The PDK used here is IHP SG13G2 with a modified .lib file: the timing, capacitance and power values were changed, while the .lef, .gds and wire RC files are unchanged. All results below are for the modified .lib, and differ from what the original PDK gives.

$ cat config.mk
export PLATFORM = ihp-sg13g2
export DESIGN_NAME = leading_count_pipe
export DESIGN_NICKNAME = d
export VERILOG_FILES = /design/src/rtl/leading_count_pipe.sv
export SDC_FILE = /design/constraint.sdc
export NUM_CORES = 1
export LEC_CHECK = 0
export BUFFER_PORTS_ARGS = -buffer_cell sg13g2_buf_4
export CELL_PAD_IN_SITES_DETAIL_PLACEMENT = 2
export CELL_PAD_IN_SITES_GLOBAL_PLACEMENT = 2
export CORE_MARGIN = 30
export CORE_UTILIZATION = 39
export CTS_CLUSTER_DIAMETER = 80
export DETAILED_ROUTE_END_ITERATION = 10
export HOLD_SLACK_MARGIN = 0.12
export LIB_FILES = /design/modified/sg13g2_stdcell_typ_1p20V_25C.lib
export PLACE_DENSITY = 0.92
export SLEW_MARGIN = 20
export SYNTH_ARGS = -nofsm -noshare
export SYNTH_HDL_FRONTEND = slang
export SYNTH_SLANG_ARGS = --single-unit
export TNS_END_PERCENT = 5
$ cat constraint.sdc
create_clock -name clk_i -period 3.88 [get_ports clk_i]
set_clock_uncertainty 0.1 [all_clocks]
set_input_delay 0.582 -clock clk_i [delete_from_list [all_inputs] [get_ports clk_i]]
set_output_delay 0.582 -clock clk_i [all_outputs]
set_load 0.05 [all_outputs]
$ cat src/rtl/leading_count_pipe.sv
// Two-stage leading-zero/leading-one counter with a per-item tag and scan direction.
// Latency 2 cycles; a single global stall (advance) freezes every stage when the output is blocked.
module leading_count_pipe #(
    parameter int  WIDTH      = 32,
    parameter int  GROUP_W    = 8,
    parameter int  TAG_W      = 4,
    localparam int COUNT_BITS = $clog2(WIDTH)
) (
    input  logic                  clk_i,
    input  logic                  rst_ni,
    input  logic                  in_valid_i,
    output logic                  in_ready_o,
    input  logic [WIDTH-1:0]      data_i,
    input  logic                  ones_i,
    input  logic                  msb_first_i,
    input  logic [TAG_W-1:0]      tag_i,
    output logic                  out_valid_o,
    input  logic                  out_ready_i,
    output logic [COUNT_BITS-1:0] count_o,
    output logic                  none_o,
    output logic [TAG_W-1:0]      tag_o
);
    localparam int NG  = WIDTH / GROUP_W;
    localparam int LCW = (GROUP_W > 1) ? $clog2(GROUP_W) : 1;

    logic                      w_advance;
    logic [WIDTH-1:0]          w_scan;
    logic [NG-1:0]             w_am;
    logic [NG-1:0][LCW-1:0]    w_lc;
    logic [COUNT_BITS-1:0]     w_count;
    logic                      w_none;

    logic                      r_s1_vld;
    logic [NG-1:0]             r_s1_am;
    logic [NG-1:0][LCW-1:0]    r_s1_lc;
    logic [TAG_W-1:0]          r_s1_tag;

    logic                      r_out_vld;
    logic [COUNT_BITS-1:0]     r_count;
    logic                      r_none;
    logic [TAG_W-1:0]          r_tag;

    assign w_advance  = !r_out_vld || out_ready_i;
    assign in_ready_o = w_advance && rst_ni;

    // Reorder into scan order and flip so a matching bit is always 0.
    always_comb begin
        w_scan = '0;
        for (int i = 0; i < WIDTH; i++) begin
            w_scan[i] = (msb_first_i ? data_i[WIDTH-1-i] : data_i[i]) ^ ones_i;
        end
    end

    always_comb begin
        w_am = '1;
        w_lc = '0;
        for (int g = 0; g < NG; g++) begin
            for (int b = GROUP_W - 1; b >= 0; b--) begin
                if (w_scan[g*GROUP_W + b]) begin
                    w_am[g] = 1'b0;
                    w_lc[g] = LCW'(b);
                end
            end
        end
    end

    // Walking down means the lowest non-matching group is assigned last and wins.
    always_comb begin
        w_count = '0;
        w_none  = 1'b1;
        for (int k = NG - 1; k >= 0; k--) begin
            if (!r_s1_am[k]) begin
                w_count = COUNT_BITS'(k*GROUP_W) + COUNT_BITS'(r_s1_lc[k]);
                w_none  = 1'b0;
            end
        end
    end

    always_ff @(posedge clk_i) begin
        if (!rst_ni) begin
            r_s1_vld  <= 1'b0;
            r_out_vld <= 1'b0;
            r_count   <= '0;
            r_none    <= 1'b0;
            r_tag     <= '0;
        end else if (w_advance) begin
            r_s1_vld  <= in_valid_i;
            r_out_vld <= r_s1_vld;
            if (r_s1_vld) begin
                r_count <= w_count;
                r_none  <= w_none;
                r_tag   <= r_s1_tag;
            end
        end
    end

    always_ff @(posedge clk_i) begin
        if (in_ready_o && in_valid_i) begin
            r_s1_am  <= w_am;
            r_s1_lc  <= w_lc;
            r_s1_tag <= tag_i;
        end
    end

    assign out_valid_o = r_out_vld;
    assign count_o     = r_count;
    assign none_o      = r_none;
    assign tag_o       = r_tag;

endmodule

$ cat ihp-sg13g2_excerpts/config.mk
# Some lines of ihp-sg13g2/config.mk
# The design's config.mk overrides what is set with ?=.
export DONT_USE_CELLS += \
sg13g2_lgcp_1 \
sg13g2_sighold \
sg13g2_slgcp_1 \
sg13g2_dfrbp_2
export IO_PLACER_V ?= Metal2
export IO_PLACER_H ?= Metal3
export MIN_ROUTING_LAYER    ?= Metal2
export MAX_ROUTING_LAYER    ?= Metal5
$ cat ihp-sg13g2_excerpts/tech.lef
# Some lines of ihp-sg13g2/lef/sg13g2_tech.lef
LAYER Metal2
  TYPE ROUTING ;
  DIRECTION VERTICAL ;
  PITCH 0.48 ;
  WIDTH 0.20 ;
END Metal2
LAYER Metal3
  TYPE ROUTING ;
  DIRECTION HORIZONTAL ;
  PITCH 0.42 ;
  WIDTH 0.20 ;
END Metal3
LAYER Metal4
  TYPE ROUTING ;
  DIRECTION VERTICAL ;
  PITCH 0.48 ;
  WIDTH 0.20 ;
END Metal4
LAYER Metal5
  TYPE ROUTING ;
  DIRECTION HORIZONTAL ;
  PITCH 0.42 ;
  WIDTH 0.20 ;
END Metal5
# Some lines of ihp-sg13g2/lef/sg13g2_stdcell.lef
SITE CoreSite
  CLASS CORE ;
  SIZE 0.48 BY 3.78 ;
END CoreSite
$ cat ihp-sg13g2_excerpts/setRC.tcl
# Some lines of ihp-sg13g2/setRC.tcl
# Resistance in kohm and capacitance in pF, per um of wire. Final timing uses extracted values instead.
set_layer_rc -layer Metal2 -resistance 2.53519E-03 -capacitance 1.69121E-04
set_layer_rc -layer Metal3 -resistance 1.54329E-03 -capacitance 1.82832E-04
set_layer_rc -layer Metal4 -resistance 6.31424E-04 -capacitance 1.66454E-04
set_layer_rc -layer Metal5 -resistance 6.84051E-04 -capacitance 8.57431E-05
set_wire_rc -signal -resistance 2.07259E-03 -capacitance 1.73072E-04
set_wire_rc -clock -resistance 2.48603E-03 -capacitance 1.44812E-04
$ cat ihp-sg13g2_excerpts/modified/cells.lib
/* modified .lib (not the original values) */
/* Excerpt of the modified library that the flow read. Cells: for some kinds of gate, the type with
   the most instances after synthesis of run 1. It also covers part of the worst setup path after
   synthesis of run 1. Some of that path's arcs have their delay table, with only the index points
   near the path's slews and loads. Where several tables fit an arc's edges, the slowest sets its
   delay; tables that set no delay on this path are left out. Further tables are examples, with
   their first few index points only. Other cells, attributes and tables are omitted. */
/* /design/modified/sg13g2_stdcell_typ_1p20V_25C.lib (modified) */
library (sg13g2_stdcell_typ_1p20V_25C) {
  delay_model : table_lookup;
  capacitive_load_unit (1,pf);
  leakage_power_unit : "1pW";
  time_unit : "1ns";
  voltage_unit : "1V";
  input_threshold_pct_fall : 50;
  input_threshold_pct_rise : 50;
  nom_voltage : 1.2;
  output_threshold_pct_fall : 50;
  output_threshold_pct_rise : 50;
  slew_lower_threshold_pct_fall : 20;
  slew_lower_threshold_pct_rise : 20;
  slew_upper_threshold_pct_fall : 80;
  slew_upper_threshold_pct_rise : 80;
  power_lut_template (POWER_7x7ds1) {
    variable_1 : input_transition_time;
    variable_2 : total_output_net_capacitance;
  }
  lu_table_template (TIMING_DELAY_7x7ds1) {
    variable_1 : input_net_transition;
    variable_2 : total_output_net_capacitance;
  }
  power_lut_template (passive_POWER_7x1ds1) {
    variable_1 : input_transition_time;
  }
  cell (sg13g2_a22oi_1) {
    area : 10.8486;
    cell_leakage_power : 199.966;
    pin (Y) {
      direction : "output";
      function : "!((A1*A2)+(B1*B2))";
      timing () {
        related_pin : "A1";
        timing_sense : negative_unate;
        timing_type : combinational;
        cell_rise (TIMING_DELAY_7x7ds1) {
          index_1 ("0.0186, 0.0966, 0.174");
          index_2 ("0.001, 0.0234");
          values ( \
            "0.0800314, 0.274614", \
            "0.121401, 0.323907", \
            "0.146003, 0.364937" \
          );
        }
      }
      internal_power () {
        related_pin : "B2";
        rise_power (POWER_7x7ds1) {
          index_1 ("0.0186, 0.0966, 0.174");
          index_2 ("0.001, 0.0234, 0.039");
          values ( \
            "0.00363389, 0.00397703, 0.00396047", \
            "0.00326202, 0.0036595, 0.00374434", \
            "0.00333562, 0.00363224, 0.00362026" \
          );
        }
      }
    }
    pin (A1) {
      direction : "input";
      capacitance : 0.00211045;
    }
    pin (A2) {
      direction : "input";
      capacitance : 0.00210507;
    }
    pin (B1) {
      direction : "input";
      capacitance : 0.00206575;
    }
    pin (B2) {
      direction : "input";
      capacitance : 0.00205047;
    }
  }
  cell (sg13g2_and2_1) {
    area : 9.072;
    cell_leakage_power : 163.756;
    pin (X) {
      direction : "output";
      function : "(A*B)";
      timing () {
        related_pin : "B";
        timing_sense : positive_unate;
        timing_type : combinational;
        cell_rise (TIMING_DELAY_7x7ds1) {
          index_1 ("0.0186, 0.0966, 0.174, 0.3294");
          index_2 ("0.001, 0.0234, 0.039, 0.0648");
          values ( \
            "0.100627, 0.198384, 0.260282, 0.361976", \
            "0.14453, 0.243408, 0.305385, 0.407121", \
            "0.174461, 0.27504, 0.337098, 0.43902", \
            "0.217635, 0.321798, 0.383745, 0.485607" \
          );
        }
      }
    }
    pin (A) {
      direction : "input";
      capacitance : 0.00244086;
    }
    pin (B) {
      direction : "input";
      capacitance : 0.00243468;
    }
  }
  cell (sg13g2_buf_1) {
    area : 7.2576;
    cell_leakage_power : 124.658;
    pin (X) {
      direction : "output";
      function : "A";
    }
    pin (A) {
      direction : "input";
      capacitance : 0.00158437;
    }
  }
  cell (sg13g2_buf_2) {
    area : 9.072;
    pin (X) {
      direction : "output";
      function : "A";
      timing () {
        related_pin : "A";
        timing_sense : positive_unate;
        timing_type : combinational;
        cell_rise (TIMING_DELAY_7x7ds1) {
          index_1 ("0.0186, 0.0966");
          index_2 ("0.001, 0.0468, 0.078");
          values ( \
            "0.0885879, 0.199399, 0.268548", \
            "0.147743, 0.260262, 0.329335" \
          );
        }
      }
    }
    pin (A) {
      direction : "input";
      capacitance : 0.00183348;
    }
  }
  cell (sg13g2_buf_4) {
    area : 14.5152;
    pin (X) {
      direction : "output";
      function : "A";
      timing () {
        related_pin : "A";
        timing_sense : positive_unate;
        timing_type : combinational;
        cell_rise (TIMING_DELAY_7x7ds1) {
          index_1 ("0.0186, 0.0966, 0.174");
          index_2 ("0.001, 0.0936");
          values ( \
            "0.111963, 0.231426", \
            "0.177848, 0.299179", \
            "0.224469, 0.349708" \
          );
        }
      }
    }
    pin (A) {
      direction : "input";
      capacitance : 0.00259151;
    }
  }
  cell (sg13g2_dfrbpq_1) {
    area : 48.9888;
    cell_leakage_power : 515.621;
    pin (Q) {
      direction : "output";
      function : "IQ";
      timing () {
        related_pin : "CLK";
        timing_sense : non_unate;
        timing_type : rising_edge;
        cell_rise (TIMING_DELAY_7x7ds1) {
          index_1 ("0.0186, 0.0966, 0.174");
          index_2 ("0.001, 0.0234");
          values ( \
            "0.204769, 0.290238", \
            "0.253987, 0.34021", \
            "0.287613, 0.373677" \
          );
        }
      }
    }
    pin (CLK) {
      direction : "input";
      capacitance : 0.00221574;
      internal_power () {
        rise_power (passive_POWER_7x1ds1) {
          index_1 ("0.0186, 0.0966");
          values ( \
            "0.0109363, 0.0105539" \
          );
        }
      }
    }
    pin (D) {
      direction : "input";
      capacitance : 0.0011357;
    }
    pin (RESET_B) {
      direction : "input";
      capacitance : 0.00406933;
    }
    ff (IQ,IQN) {
      clear : "RESET_B'";
      clocked_on : "CLK";
      next_state : "D";
    }
  }
  cell (sg13g2_inv_1) {
    area : 5.4432;
    cell_leakage_power : 49.7725;
    pin (Y) {
      direction : "output";
      function : "!(A)";
      timing () {
        related_pin : "A";
        timing_sense : negative_unate;
        timing_type : combinational;
        cell_rise (TIMING_DELAY_7x7ds1) {
          index_1 ("0.0186, 0.0966, 0.174");
          index_2 ("0.001, 0.0234, 0.039");
          values ( \
            "0.0236494, 0.0976314, 0.147358", \
            "0.0458084, 0.146486, 0.198193", \
            "0.0568782, 0.185185, 0.242923" \
          );
        }
      }
    }
    pin (A) {
      direction : "input";
      capacitance : 0.00192119;
    }
  }
  cell (sg13g2_mux2_1) {
    area : 18.144;
    cell_leakage_power : 184.754;
    pin (X) {
      direction : "output";
      function : "(!S*A0)+(S*A1)";
      timing () {
        related_pin : "A0";
        timing_sense : positive_unate;
        timing_type : combinational;
        cell_rise (TIMING_DELAY_7x7ds1) {
          index_1 ("0.0186, 0.0966");
          index_2 ("0.001, 0.0234, 0.039");
          values ( \
            "0.152414, 0.288655, 0.374291", \
            "0.220927, 0.35781, 0.443632" \
          );
        }
      }
    }
    pin (A0) {
      direction : "input";
      capacitance : 0.00186297;
    }
    pin (A1) {
      direction : "input";
      capacitance : 0.00193269;
    }
    pin (S) {
      direction : "input";
      capacitance : 0.00338371;
    }
  }
  cell (sg13g2_nand2_1) {
    area : 7.2576;
    cell_leakage_power : 77.1833;
    pin (Y) {
      direction : "output";
      function : "!(A*B)";
      internal_power () {
        related_pin : "B";
        rise_power (POWER_7x7ds1) {
          index_1 ("0.0186, 0.0966");
          index_2 ("0.001, 0.0234");
          values ( \
            "0.00218669, 0.00235208", \
            "0.00201568, 0.00219948" \
          );
        }
      }
    }
    pin (A) {
      direction : "input";
      capacitance : 0.00213559;
    }
    pin (B) {
      direction : "input";
      capacitance : 0.00220381;
    }
  }
  cell (sg13g2_nand4_1) {
    area : 10.8864;
    pin (Y) {
      direction : "output";
      function : "!(A*B*C*D)";
      timing () {
        related_pin : "A";
        timing_sense : negative_unate;
        timing_type : combinational;
        cell_fall (TIMING_DELAY_7x7ds1) {
          index_1 ("0.0186, 0.0966");
          index_2 ("0.001, 0.0234, 0.039");
          values ( \
            "0.0737134, 0.304711, 0.462742", \
            "0.107436, 0.347656, 0.50628" \
          );
        }
      }
    }
    pin (A) {
      direction : "input";
      capacitance : 0.00212456;
    }
    pin (B) {
      direction : "input";
      capacitance : 0.00222765;
    }
    pin (C) {
      direction : "input";
      capacitance : 0.00224151;
    }
    pin (D) {
      direction : "input";
      capacitance : 0.00221951;
    }
  }
  cell (sg13g2_nor2_1) {
    area : 7.2576;
    cell_leakage_power : 91.2159;
    pin (Y) {
      direction : "output";
      function : "!(A+B)";
      timing () {
        related_pin : "A";
        timing_sense : negative_unate;
        timing_type : combinational;
        cell_rise (TIMING_DELAY_7x7ds1) {
          index_1 ("0.0186, 0.0966, 0.174");
          index_2 ("0.001, 0.0234");
          values ( \
            "0.0444648, 0.183292", \
            "0.0695472, 0.216282", \
            "0.0831761, 0.245068" \
          );
        }
      }
    }
    pin (A) {
      direction : "input";
      capacitance : 0.00240214;
    }
    pin (B) {
      direction : "input";
      capacitance : 0.00230606;
    }
  }
  cell (sg13g2_o21ai_1) {
    area : 9.072;
    cell_leakage_power : 115.242;
    pin (Y) {
      direction : "output";
      function : "!((A1+A2)*B1)";
      timing () {
        related_pin : "B1";
        timing_sense : negative_unate;
        timing_type : combinational;
        when : "(!A1 * A2)";
        cell_rise (TIMING_DELAY_7x7ds1) {
          index_1 ("0.0966, 0.174, 0.3294");
          index_2 ("0.001, 0.0234");
          values ( \
            "0.0979843, 0.288622", \
            "0.122524, 0.359562", \
            "0.157304, 0.473489" \
          );
        }
      }
    }
    pin (A1) {
      direction : "input";
      capacitance : 0.00343898;
    }
    pin (A2) {
      direction : "input";
      capacitance : 0.00340741;
    }
    pin (B1) {
      direction : "input";
      capacitance : 0.00327382;
    }
  }
  cell (sg13g2_or2_1) {
    area : 9.072;
    cell_leakage_power : 94.2139;
    pin (X) {
      direction : "output";
      function : "(A+B)";
      timing () {
        related_pin : "A";
        timing_sense : positive_unate;
        timing_type : combinational;
        cell_rise (TIMING_DELAY_7x7ds1) {
          index_1 ("0.0186, 0.0966, 0.174");
          index_2 ("0.001, 0.0234, 0.039");
          values ( \
            "0.0879321, 0.190852, 0.258607", \
            "0.145907, 0.249644, 0.317482", \
            "0.183295, 0.288388, 0.356162" \
          );
        }
      }
    }
    pin (A) {
      direction : "input";
      capacitance : 0.00167875;
    }
    pin (B) {
      direction : "input";
      capacitance : 0.00156204;
    }
  }
  cell (sg13g2_tiehi) {
    area : 7.2576;
    cell_leakage_power : 49.9368;
    pin (L_HI) {
      direction : "output";
      function : "1";
    }
  }
  cell (sg13g2_xnor2_1) {
    area : 14.5152;
    cell_leakage_power : 196.715;
    pin (Y) {
      direction : "output";
      function : "!(A^B)";
      timing () {
        related_pin : "A";
        timing_sense : non_unate;
        timing_type : combinational;
        cell_rise (TIMING_DELAY_7x7ds1) {
          index_1 ("0.0186, 0.0966");
          index_2 ("0.001, 0.0234");
          values ( \
            "0.0881217, 0.301992", \
            "0.132739, 0.354104" \
          );
        }
      }
    }
    pin (A) {
      direction : "input";
      capacitance : 0.00556557;
    }
    pin (B) {
      direction : "input";
      capacitance : 0.00503743;
    }
  }
}
(results with the modified .lib)
The excerpt's cells in the synthesized netlist of run 1
instances and area
  library cell                   count  total area (sq um)
  nand2_1                        39     283.0
  nor2_1                         36     261.3
  dfrbpq_1                       32     1567.6
  and2_1                         31     281.2
  a22oi_1                        28     303.8
  o21ai_1                        26     235.9
  buf_1                          23     166.9
  mux2_1                         14     254.0
  nand4_1                        13     141.5
  buf_2                          13     117.9
  inv_1                          8      43.5
  buf_4                          7      101.6
  xnor2_1                        6      87.1
  or2_1                          6      54.4
  tiehi                          1      7.3
  types not in the excerpt (16)  110    1486.0
  total                          393    5393.2

Worst setup path after synthesis of run 1, arc by arc
OpenSTA, ideal clock, no wires.

start of the path
  path type = input to register
  input arrival = 0.5820 ns

arc by arc
  library cell  timing arc  edge in and out  input slew (ns)  fanout  load capacitance (pF)  cell delay (ns)  output arrival (ns)
  nand2b_1      A_N -> Y    rise -> rise     0.0000           1       0.0027                 0.0633           0.6453
  buf_4         A -> X      rise -> rise     0.0788           7       0.0176                 0.1844           0.8297
  and2_1        B -> X      rise -> rise     0.0587           2       0.0525                 0.3366           1.1664
  and2_1        B -> X      rise -> rise     0.3150           1       0.0019                 0.2176           1.3840
  buf_2         A -> X      rise -> rise     0.0432           6       0.0135                 0.1376           1.5216
  buf_4         A -> X      rise -> rise     0.0634           10      0.0260                 0.1824           1.7040
  nand4_1       A -> Y      rise -> fall     0.0702           1       0.0032                 0.1191           1.8231
  o21ai_1       B1 -> Y     fall -> rise     0.1041           1       0.0011                 0.1015           1.9246

end of the path
  arrival time = 1.9246 ns
  data required time = 3.5918 ns
  setup slack = 1.6672 ns

(results with the modified .lib)
==> metrics.csv, run 1 <==
metric,value,unit
outcome,"finished, final reports clean",
Post-Syn Instances,393,
CTS H-tree lvls,3,
total I/O pin count,54,
CP Class,primary input to register,
sequential standard cell area,1570,um2
"Seq/Total Area, Yosys",0.291,
final wirelength,13.1,mm
TNS Setup,0,ns
HP Class,register to register,
Comb pwr share,0.227,
Vias,2892,
ANT cells,0,
Switching Fraction,0.202,
Synth top area share,0.291,
CTS buffer count,9,
Final #Nets,508,
die area,31500,um2
pwr dens,131,nW/um2
max-fanout violation count,0,
Pint,0.643,mW
worst-margin pin slew,0.503,ns
vias in the first global route,3110,
post-CTS sizing,0,
Clock Path Buffers,2,
Clock Sinks,32,
number of port buffers,53,
Core Rows,31,
DIE HEIGHT,178,um
Synth top cells by count,"39 x nand2_1, 36 x nor2_1, 32 x dfrbpq_1",
GRT busiest layer,Metal2,
share of layout cells above drive strength 1,0.138,
Initial Util,0.393,
iteration count of the initial detailed-routing pass,4,
FF-to-FF Start,out_valid_o$_SDFFE_PN0P_,
top post-synthesis cells by area,"dfrbpq_1 29%, mux4_1 6.4%, a22oi_1 5.6%",
post-layout minimum cycle time,2.44,ns
"antenna viol nets, final",0,
critical path arrival,2.49,ns
CP Launch Type,primary input,
top_reg_cell synth,dfrbpq_1,
relative max-transition margin,0.799,
f_max,410,MHz
first-pass GRT wire length,20.8,mm
Final Wtd Congestion,0.512,
"count leader, synth",nand2_1,
tap cells,0,
Worst Path Required,3.94,ns
global route overflow,0,
Final Max Tran Viols,0,
max_cap viols,0,
Worst Min Path Start,r_s1_tag[0]$_DFFE_PP_,
sequential share of power,0.601,
worst vdd ir,0.00165,V
Psw,0.163,mW
largest area contributor in the netlist,dfrbpq_1,
core area,13700,um2
Chip Width,178,um
Vias/cell,6.23,
CTS Hold Bufs,0,
area of the multi-input gates,3230,um2
clk root buf,buf_4,
RSZ-0062 raised after global routing,no,
Starting DRT DRC Count,157,
fin crit share,0.628,
total track usage,0.0576,
Lkg Pwr,434,nW
CTS tree,done,
Unique masters post-synth,31,
DP Wirelength,10.9,mm
initial antenna violation count,0,
"Setup Fix Bufs, Post-CTS",0,
DR WL/cell,28.1,um
final hold vios,0,
"Max FO, Critical Path",8,
Critical path origin,ones_i,
drt drc,0,
#FFs+latches synth,32,
Filler Cell Count,963,
Clock Power Share,0.172,
mean post-synth cell area,13.7,um2
Util after Layout,0.449,
Metal4 Track Usage GR,0,
largest net degree at the start of global routing,9,
yosys warns,1,
Worst-Skew Late Latency,0.36,ns
Mapped Area,5390,um2
GRT Metal3 Usage,0.0844,
Area Overhead vs Synth,14.3,%
Metal2 Use GR,0.154,
clk slew on worst S/H paths,0.06,ns
final setup fails,0,
CP Capture Type,register,
power groups by stage:
| stage | sequential, mW | combinational (mW) | clock [mW] |
|---|---|---|---|
| final | 0.484 | 0.183 | 0.139 |
| after global routing | 0.486 | 0.203 | 0.157 |
| after CTS | 0.485 | 0.183 | 0.145 |
| after detailed placement | 0.492 | 0.182 | 0 |
| after global placement | 0.490 | 0.175 | 0 |
| after floorplan | 0.496 | 0.125 | 0 |
through the flow:
step | cell area, um2 | power [mW] | hold slack (ns) | setup WS (ns) | instances
floorplan | 5620 | 0.621 | 0.257 | 1.67 | 424
finish | 6170 | 0.806 | 0.299 | 1.44 | 464
global placement | 6030 | 0.666 | 0.277 | 1.18 | 455
CTS | 6170 | 0.813 | 0.303 | 1.49 | 464
detailed placement | 6030 | 0.674 | 0.289 | 1.11 | 455
global route | 6170 | 0.846 | 0.328 | 1.30 | 464
per-layer routing:
| layer | routed length [um] | up-vias |
|---|---|---|
| Metal5 | 0 | - |
| Metal4 | 181 | 0 |
| Metal3 | 5530 | 45 |
| Metal2 | 7350 | 1341 |
| Metal1 | - | 1506 |
worst max-delay path, stage by stage:
cell and delay, ns:
buf_4 0.13, buf_1 0.35, buf_1 0.34, buf_1 0.28, nand3b_1 0.17, o21ai_1 0.12, or3_1 0.18, nand3_1 0.13
a221oi_1 0.20
worst paths after layout:
check                             endpoint  slack (ns)  depth (start not counted)
hold / removal       tag_o[0]$_SDFFE_PN0P_        0.30                          2
setup / recovery  r_s1_lc[3]$_SDFFCE_PP0P_        1.44                          9
hold reg to reg      tag_o[0]$_SDFFE_PN0P_        0.30                          2
setup reg to reg  r_s1_am[3]$_SDFFCE_PP0P_        1.86                          6
sequential cells by signal, summed over array words and instances, names as in the netlist:
name / count
r_s1_vld: 1
count_o: 5
r_s1_am: 4
r_s1_lc: 12
none_o: 1
tag_o: 4
r_s1_tag: 4
out_valid_o: 1
kinds of logic after synthesis:
family	count (synthesis)	share of synthesized area
buffers and inverters	57	0.110
other	1	0.00135
multiplexers	24	0.114
AO/OA/AOI/OAI	83	0.156
AND/OR/NAND/NOR	188	0.306
XOR/XNOR	8	0.0215
flip-flops	32	0.291
placed cells by master, fill, tap and decap left out, types with 6 or more instances in the layout:
cell      Yosys  routed
inv_1         8       8
mux2_1       14      14
or2_1         6       6
nand3b_1      6       6
a22oi_1      28      28
xnor2_1       6       6
nand2b_1      7       7
nand3_1      16      16
mux4_1        9       9
buf_1        23      27
a21oi_1      22      22
nand2_1      39      39
a221oi_1      6       6
and2_1       31      31
nand4_1      13      13
nor2_1       36      36
tiehi         1      32
o21ai_1      26      26
buf_4         7      62
dfrbpq_1     32      32
nor2b_1      24      24
final cells by class:
| class | count | share of cell area |
|---|---|---|
| multi-input cells | 303 | 0.523 |
| flip-flops and latches | 32 | 0.254 |
| repair buffers | 80 | 0.157 |
| tie cells | 32 | 0.0377 |
| clock buffers | 9 | 0.0212 |
| inverters | 8 | 0.00706 |
No activity file was read; power rests on OpenSTA's default activity.
==> inputs of run 2 (changes only) <==
--- a/config.mk
+++ b/config.mk
@@ -9,12 +9,12 @@
 export CELL_PAD_IN_SITES_DETAIL_PLACEMENT = 2
 export CELL_PAD_IN_SITES_GLOBAL_PLACEMENT = 2
 export CORE_MARGIN = 30
-export CORE_UTILIZATION = 39
+export CORE_UTILIZATION = 37
 export CTS_CLUSTER_DIAMETER = 80
 export DETAILED_ROUTE_END_ITERATION = 10
 export HOLD_SLACK_MARGIN = 0.12
 export LIB_FILES = /design/modified/sg13g2_stdcell_typ_1p20V_25C.lib
-export PLACE_DENSITY = 0.92
+export PLACE_DENSITY = 0.88
 export SLEW_MARGIN = 20
 export SYNTH_ARGS = -nofsm -noshare
 export SYNTH_HDL_FRONTEND = slang
==> constraint.sdc (replaced) <==
create_clock -name clk_i -period 2.4 [get_ports clk_i]
set_clock_uncertainty 0.1 [all_clocks]
set_input_delay 0.36 -clock clk_i [delete_from_list [all_inputs] [get_ports clk_i]]
set_output_delay 0.36 -clock clk_i [all_outputs]
set_load 0.05 [all_outputs]
(results with the modified .lib)
==> run 2 against run 1 <==
  * Non-clock buffer count up 4
  * First-iteration DRC count down 26%
  * Routed wire length down 1.7%
  * Count of clock-buffer cells in the layout unchanged
  * Critical path type unchanged
  * Critical endpoint is now r_s1_lc[10]$_SDFFCE_PP0P_
  * Largest power group unchanged
==> metrics.csv, run 2 (synthesis results as in run 1) <==
metric,value,unit
outcome,"finished, final reports clean",
Chip Width,181,um
Final #Nets,512,
Clock Sinks,32,
post-layout minimum cycle time,1.94,ns
R2R setup slack,0.65,ns
Starting DRT DRC Count,116,
final hold vios,0,
CP Capture Type,register,
GRT Metal3 Usage,0.0777,
WL Metal3,5.37,mm
Clock Path Buffers,2,
most frequent cell on the critical path,buf_1,
CTS H-tree lvls,3,
Initial Util,0.382,
first-pass GRT wire length,20.4,mm
worst vdd ir,0.00433,V
max FFs per register,12,
crit-path max cell delay,0.44,ns
CP Class,primary input to register,
worst-margin pin slew,0.323,ns
DR WL/cell,27.4,um
vias in the first global route,3097,
f_max,516,MHz
HP Class,primary input to register,
CTS buffer count,9,
Pint,1.04,mW
RR Endpoint,r_s1_lc[5]$_SDFFCE_PP0P_,
number of port buffers,53,
Metal4 Track Usage GR,0.000932,
slowest CP cell,mux2_1,
drt drc,0,
Comb pwr share,0.227,
R2R cell count,6,
total track usage,0.0528,
ANT cells,0,
critical path arrival,2.03,ns
critical-path cell list,"buf_4, buf_1, buf_1, mux2_1, o21ai_1, a21o_1",
crit path buf inv count,3,
most frequent cells in the layout,"62 x buf_4, 39 x nand2_1, 36 x nor2_1",
initial antenna violation count,0,
fin worst setup slack,0.462,ns
"commonest non-fill, non-tap cell in the layout",buf_4,
max_cap viols,0,
CTS Hold Bufs,0,
RSZ-0062 raised after global routing,no,
"worst slack, placed",0.106,ns
core area,14100,um2
global route overflow,0,
DP Wirelength,10.9,mm
sequential standard cell area,1570,um2
Final Wtd Congestion,0.502,
largest net degree at the start of global routing,9,
FF-to-FF Start,out_valid_o$_SDFFE_PN0P_,
Worst Min Path Start,rst_ni,
clk root buf,buf_4,
Clock Power Share,0.171,
CP top delay family,buffers and inverters,
Util after Layout,0.439,
relative max-transition margin,0.871,
max-fanout violation count,0,
iteration count of the initial detailed-routing pass,4,
clk slew on worst S/H paths,0.05,ns
die area,32700,um2
final wirelength,12.8,mm
Hold EP,tag_o[3]$_SDFFE_PN0P_,
GRT busiest layer,Metal2,
pwr dens,210,nW/um2
Psw,0.260,mW
CTS tree,done,
Final Max Tran Viols,0,
CP Launch Type,primary input,
Lkg Pwr,456,nW
"Max FO, Critical Path",8,
"antenna viol nets, final",0,
Metal4 wire len,185,um
Metal2 Routed Length,7.27,mm
TNS Setup,0,ns
"Setup Fix Bufs, Post-CTS",0,
Vias/cell,6.11,
final setup fails,0,
Filler Cell Count,985,
hold-critical path depth,2,
sequential share of power,0.601,
Metal2 Use GR,0.140,
Worst Path Required,2.49,ns
Worst-Skew Late Latency,0.35,ns
total I/O pin count,54,
Core Rows,31,
area of the multi-input gates,3230,um2
tap cells,0,
share of layout cells above drive strength 1,0.141,
Vias,2859,
Switching Fraction,0.200,
Area Overhead vs Synth,14.9,%
fin crit share,0.807,
post-CTS sizing,0,
DIE HEIGHT,181,um
Reg with most FFs,r_s1_lc,
Min Hold Slack,0.146,ns
==> run 2: area by class of cell <==
class	instances	share of cell area
Multi-Input combinational cell	303	0.520
Sequential cell	32	0.253
Timing Repair Buffer	84	0.161
Tie cell	32	0.0375
Clock buffer	9	0.0211
Inverter	8	0.00703
==> run 2: worst max path at each step <==
stage / startpoint / end / slack [ns] / cells after the start
2_1_floorplan: out_valid_o$_SDFFE_PN0P_ / r_s1_lc[5]$_SDFFCE_PP0P_ / 0.38 / 8
3_3_place_gp: ones_i / r_s1_lc[9]$_SDFFCE_PP0P_ / 0.23 / 8
3_5_place_dp: ones_i / r_s1_lc[9]$_SDFFCE_PP0P_ / 0.11 / 8
4_1_cts: msb_first_i / r_s1_lc[10]$_SDFFCE_PP0P_ / 0.48 / 6
5_1_grt: ones_i / r_s1_lc[3]$_SDFFCE_PP0P_ / 0.32 / 8
6_report: msb_first_i / r_s1_lc[10]$_SDFFCE_PP0P_ / 0.46 / 6
==> run 2: power by group through the flow <==
stage | clock network [mW] | registers [mW] | logic [mW]
detailed placement | 0 | 0.795 | 0.295
CTS | 0.231 | 0.783 | 0.297
floorplan | 0 | 0.802 | 0.202
finish | 0.223 | 0.783 | 0.296
global placement | 0 | 0.794 | 0.285
global route | 0.251 | 0.786 | 0.329
==> run 2: stage by stage <==
| stage | instances | power (mW) | area [um2] |
|---|---|---|---|
| 2_1_floorplan | 424 | 1.00 | 5620 |
| 3_3_place_gp | 459 | 1.08 | 6070 |
| 3_5_place_dp | 459 | 1.09 | 6070 |
| 4_1_cts | 468 | 1.31 | 6200 |
| 5_1_grt | 468 | 1.37 | 6200 |
| 6_report | 468 | 1.30 | 6200 |
==> run 2: routing by layer <==
layer   up-vias  share of wire
Metal1     1520              -
Metal2     1309           0.57
Metal4        0          0.014
Metal5        -              0
Metal3       30           0.42
==> inputs of run 3 (changes only) <==
==> constraint.sdc (replaced) <==
create_clock -name clk_i -period 1.97 [get_ports clk_i]
set_clock_uncertainty 0.1 [all_clocks]
set_input_delay 0.2955 -clock clk_i [delete_from_list [all_inputs] [get_ports clk_i]]
set_output_delay 0.2955 -clock clk_i [all_outputs]
set_load 0.05 [all_outputs]
(results with the modified .lib)
==> run 3 against run 2 <==
  * Non-clock buffer count grew 14
  * Largest cell class unchanged
  * Cell count grew 3.0%
  * Global-route usage grew 0.22 points
  * Clock power grew 26%
  * Register-to-register slack lost 0.35 ns
  * Sequential cell count is the same
  * Critical path type unchanged
==> metrics.csv, run 3 (synthesis results as in run 1) <==
metric,value,unit
Psw,0.330,mW
outcome,"finished, final reports clean",
clk root buf,buf_4,
first-pass GRT wire length,21.3,mm
CP Launch Type,primary input,
Clock Sinks,32,
Vias,2951,
Clock Power Share,0.174,
relative max-transition margin,0.862,
CTS H-tree lvls,3,
Starting DRT DRC Count,115,
"Setup Fix Bufs, Post-CTS",0,
Initial Util,0.382,
Area Overhead vs Synth,17.3,%
GRT busiest layer,Metal2,
worst-margin pin slew,0.345,ns
fin crit share,0.885,
worst vdd ir,0.00493,V
Core Rows,31,
max FFs per register,12,
GRT Metal3 Usage,0.0819,
DR WL/cell,28.1,um
core area,14100,um2
Non-Filler Instances,482,
Cells after DPL,472,
Clock Path Buffers,2,
Util after Layout,0.448,
pwr dens,254,nW/um2
Final #Nets,526,
Comb pwr share,0.231,
die area,32700,um2
drt drc,0,
CP Capture Type,register,
clk slew on worst S/H paths,0.06,ns
max-fanout violation count,0,
DP Wirelength,11.4,mm
Worst-Skew Late Latency,0.36,ns
Final Wtd Congestion,0.509,
tap cells,0,
global route overflow,0,
RSZ-0062 raised after global routing,no,
TNS Setup,0,ns
Switching Fraction,0.206,
f_max,573,MHz
Final Max Tran Viols,0,
Worst Path Required,2.02,ns
Metal4 Track Usage GR,0.000666,
post-layout minimum cycle time,1.74,ns
"commonest non-fill, non-tap cell in the layout",buf_4,
final hold vios,0,
Pint,1.27,mW
initial antenna violation count,0,
largest net degree at the start of global routing,9,
CTS buffer count,9,
share of layout cells above drive strength 1,0.160,
Reg with most FFs,r_s1_lc,
number of port buffers,53,
"Max FO, Critical Path",8,
post-CTS sizing,0,
Filler Cell Count,991,
most frequent cells in the layout,"62 x buf_4, 39 x nand2_1, 36 x nor2_1",
CP Class,primary input to register,
critical path arrival,1.79,ns
CTS tree,done,
ANT cells,0,
"antenna viol nets, final",0,
HP Class,primary input to register,
CTS Hold Bufs,1,
total I/O pin count,54,
Min Hold Slack,0.186,ns
vias in the first global route,3218,
final setup fails,0,
sequential share of power,0.595,
DIE HEIGHT,181,um
final wirelength,13.5,mm
Vias/cell,6.12,
Metal2 Use GR,0.144,
iteration count of the initial detailed-routing pass,4,
max_cap viols,0,
Chip Width,181,um
Power Total,1.60,mW
total track usage,0.0550,
sequential standard cell area,1570,um2
area of the multi-input gates,3230,um2
Lkg Pwr,449,nW
## run 3: cell type report
class / count / area share
clock buffer: 9 / 0.0206
inverter: 8 / 0.00688
multi-input combinational: 303 / 0.510
sequential: 32 / 0.248
tie: 32 / 0.0367
timing repair buffer: 98 / 0.178
## run 3: per-stage QoR
step	worst slack (ns)	area, um2
final	0.226	6330
after CTS	0.249	6330
after global routing	0.0236	6330
after global placement	-0.0392	6180
after detailed placement	-0.126	6180
after floorplan	0.0668	5620
## run 3: power groups by stage
| stage | Sequential [mW] | Clock, mW | Combinational [mW] |
|---|---|---|---|
| 6_report | 0.954 | 0.280 | 0.371 |
| 5_1_grt | 0.958 | 0.319 | 0.409 |
| 4_1_cts | 0.955 | 0.289 | 0.373 |
| 2_1_floorplan | 0.978 | 0 | 0.246 |
| 3_5_place_dp | 0.969 | 0 | 0.369 |
| 3_3_place_gp | 0.967 | 0 | 0.354 |
## run 3: final timing paths
kind,start,endpoint,slack [ns],cells past startpoint
min reg2reg,r_s1_tag[0]$_DFFE_PP_,tag_o[0]$_SDFFE_PN0P_,0.31,2
min,tag_i[3],r_s1_tag[3]$_DFFE_PP_,0.19,2
max,ones_i,r_s1_lc[3]$_SDFFCE_PP0P_,0.23,8
max reg2reg,out_valid_o$_SDFFE_PN0P_,r_s1_lc[5]$_SDFFCE_PP0P_,0.30,6
## run 3: worst max-delay path, cell delays in order
cell and delay (ns):
buf_4 0.13, buf_2 0.24, buf_1 0.30, nand3b_1 0.17
o21ai_1 0.11, or3_1 0.19, nand3_1 0.13, a221oi_1 0.22
## run 3: metal layers
layer | vias to the layer above | routed length [um]
Metal3 | 37 | 5660
Metal5 | - | 0
Metal2 | 1359 | 7710
Metal1 | 1555 | -
Metal4 | 0 | 160
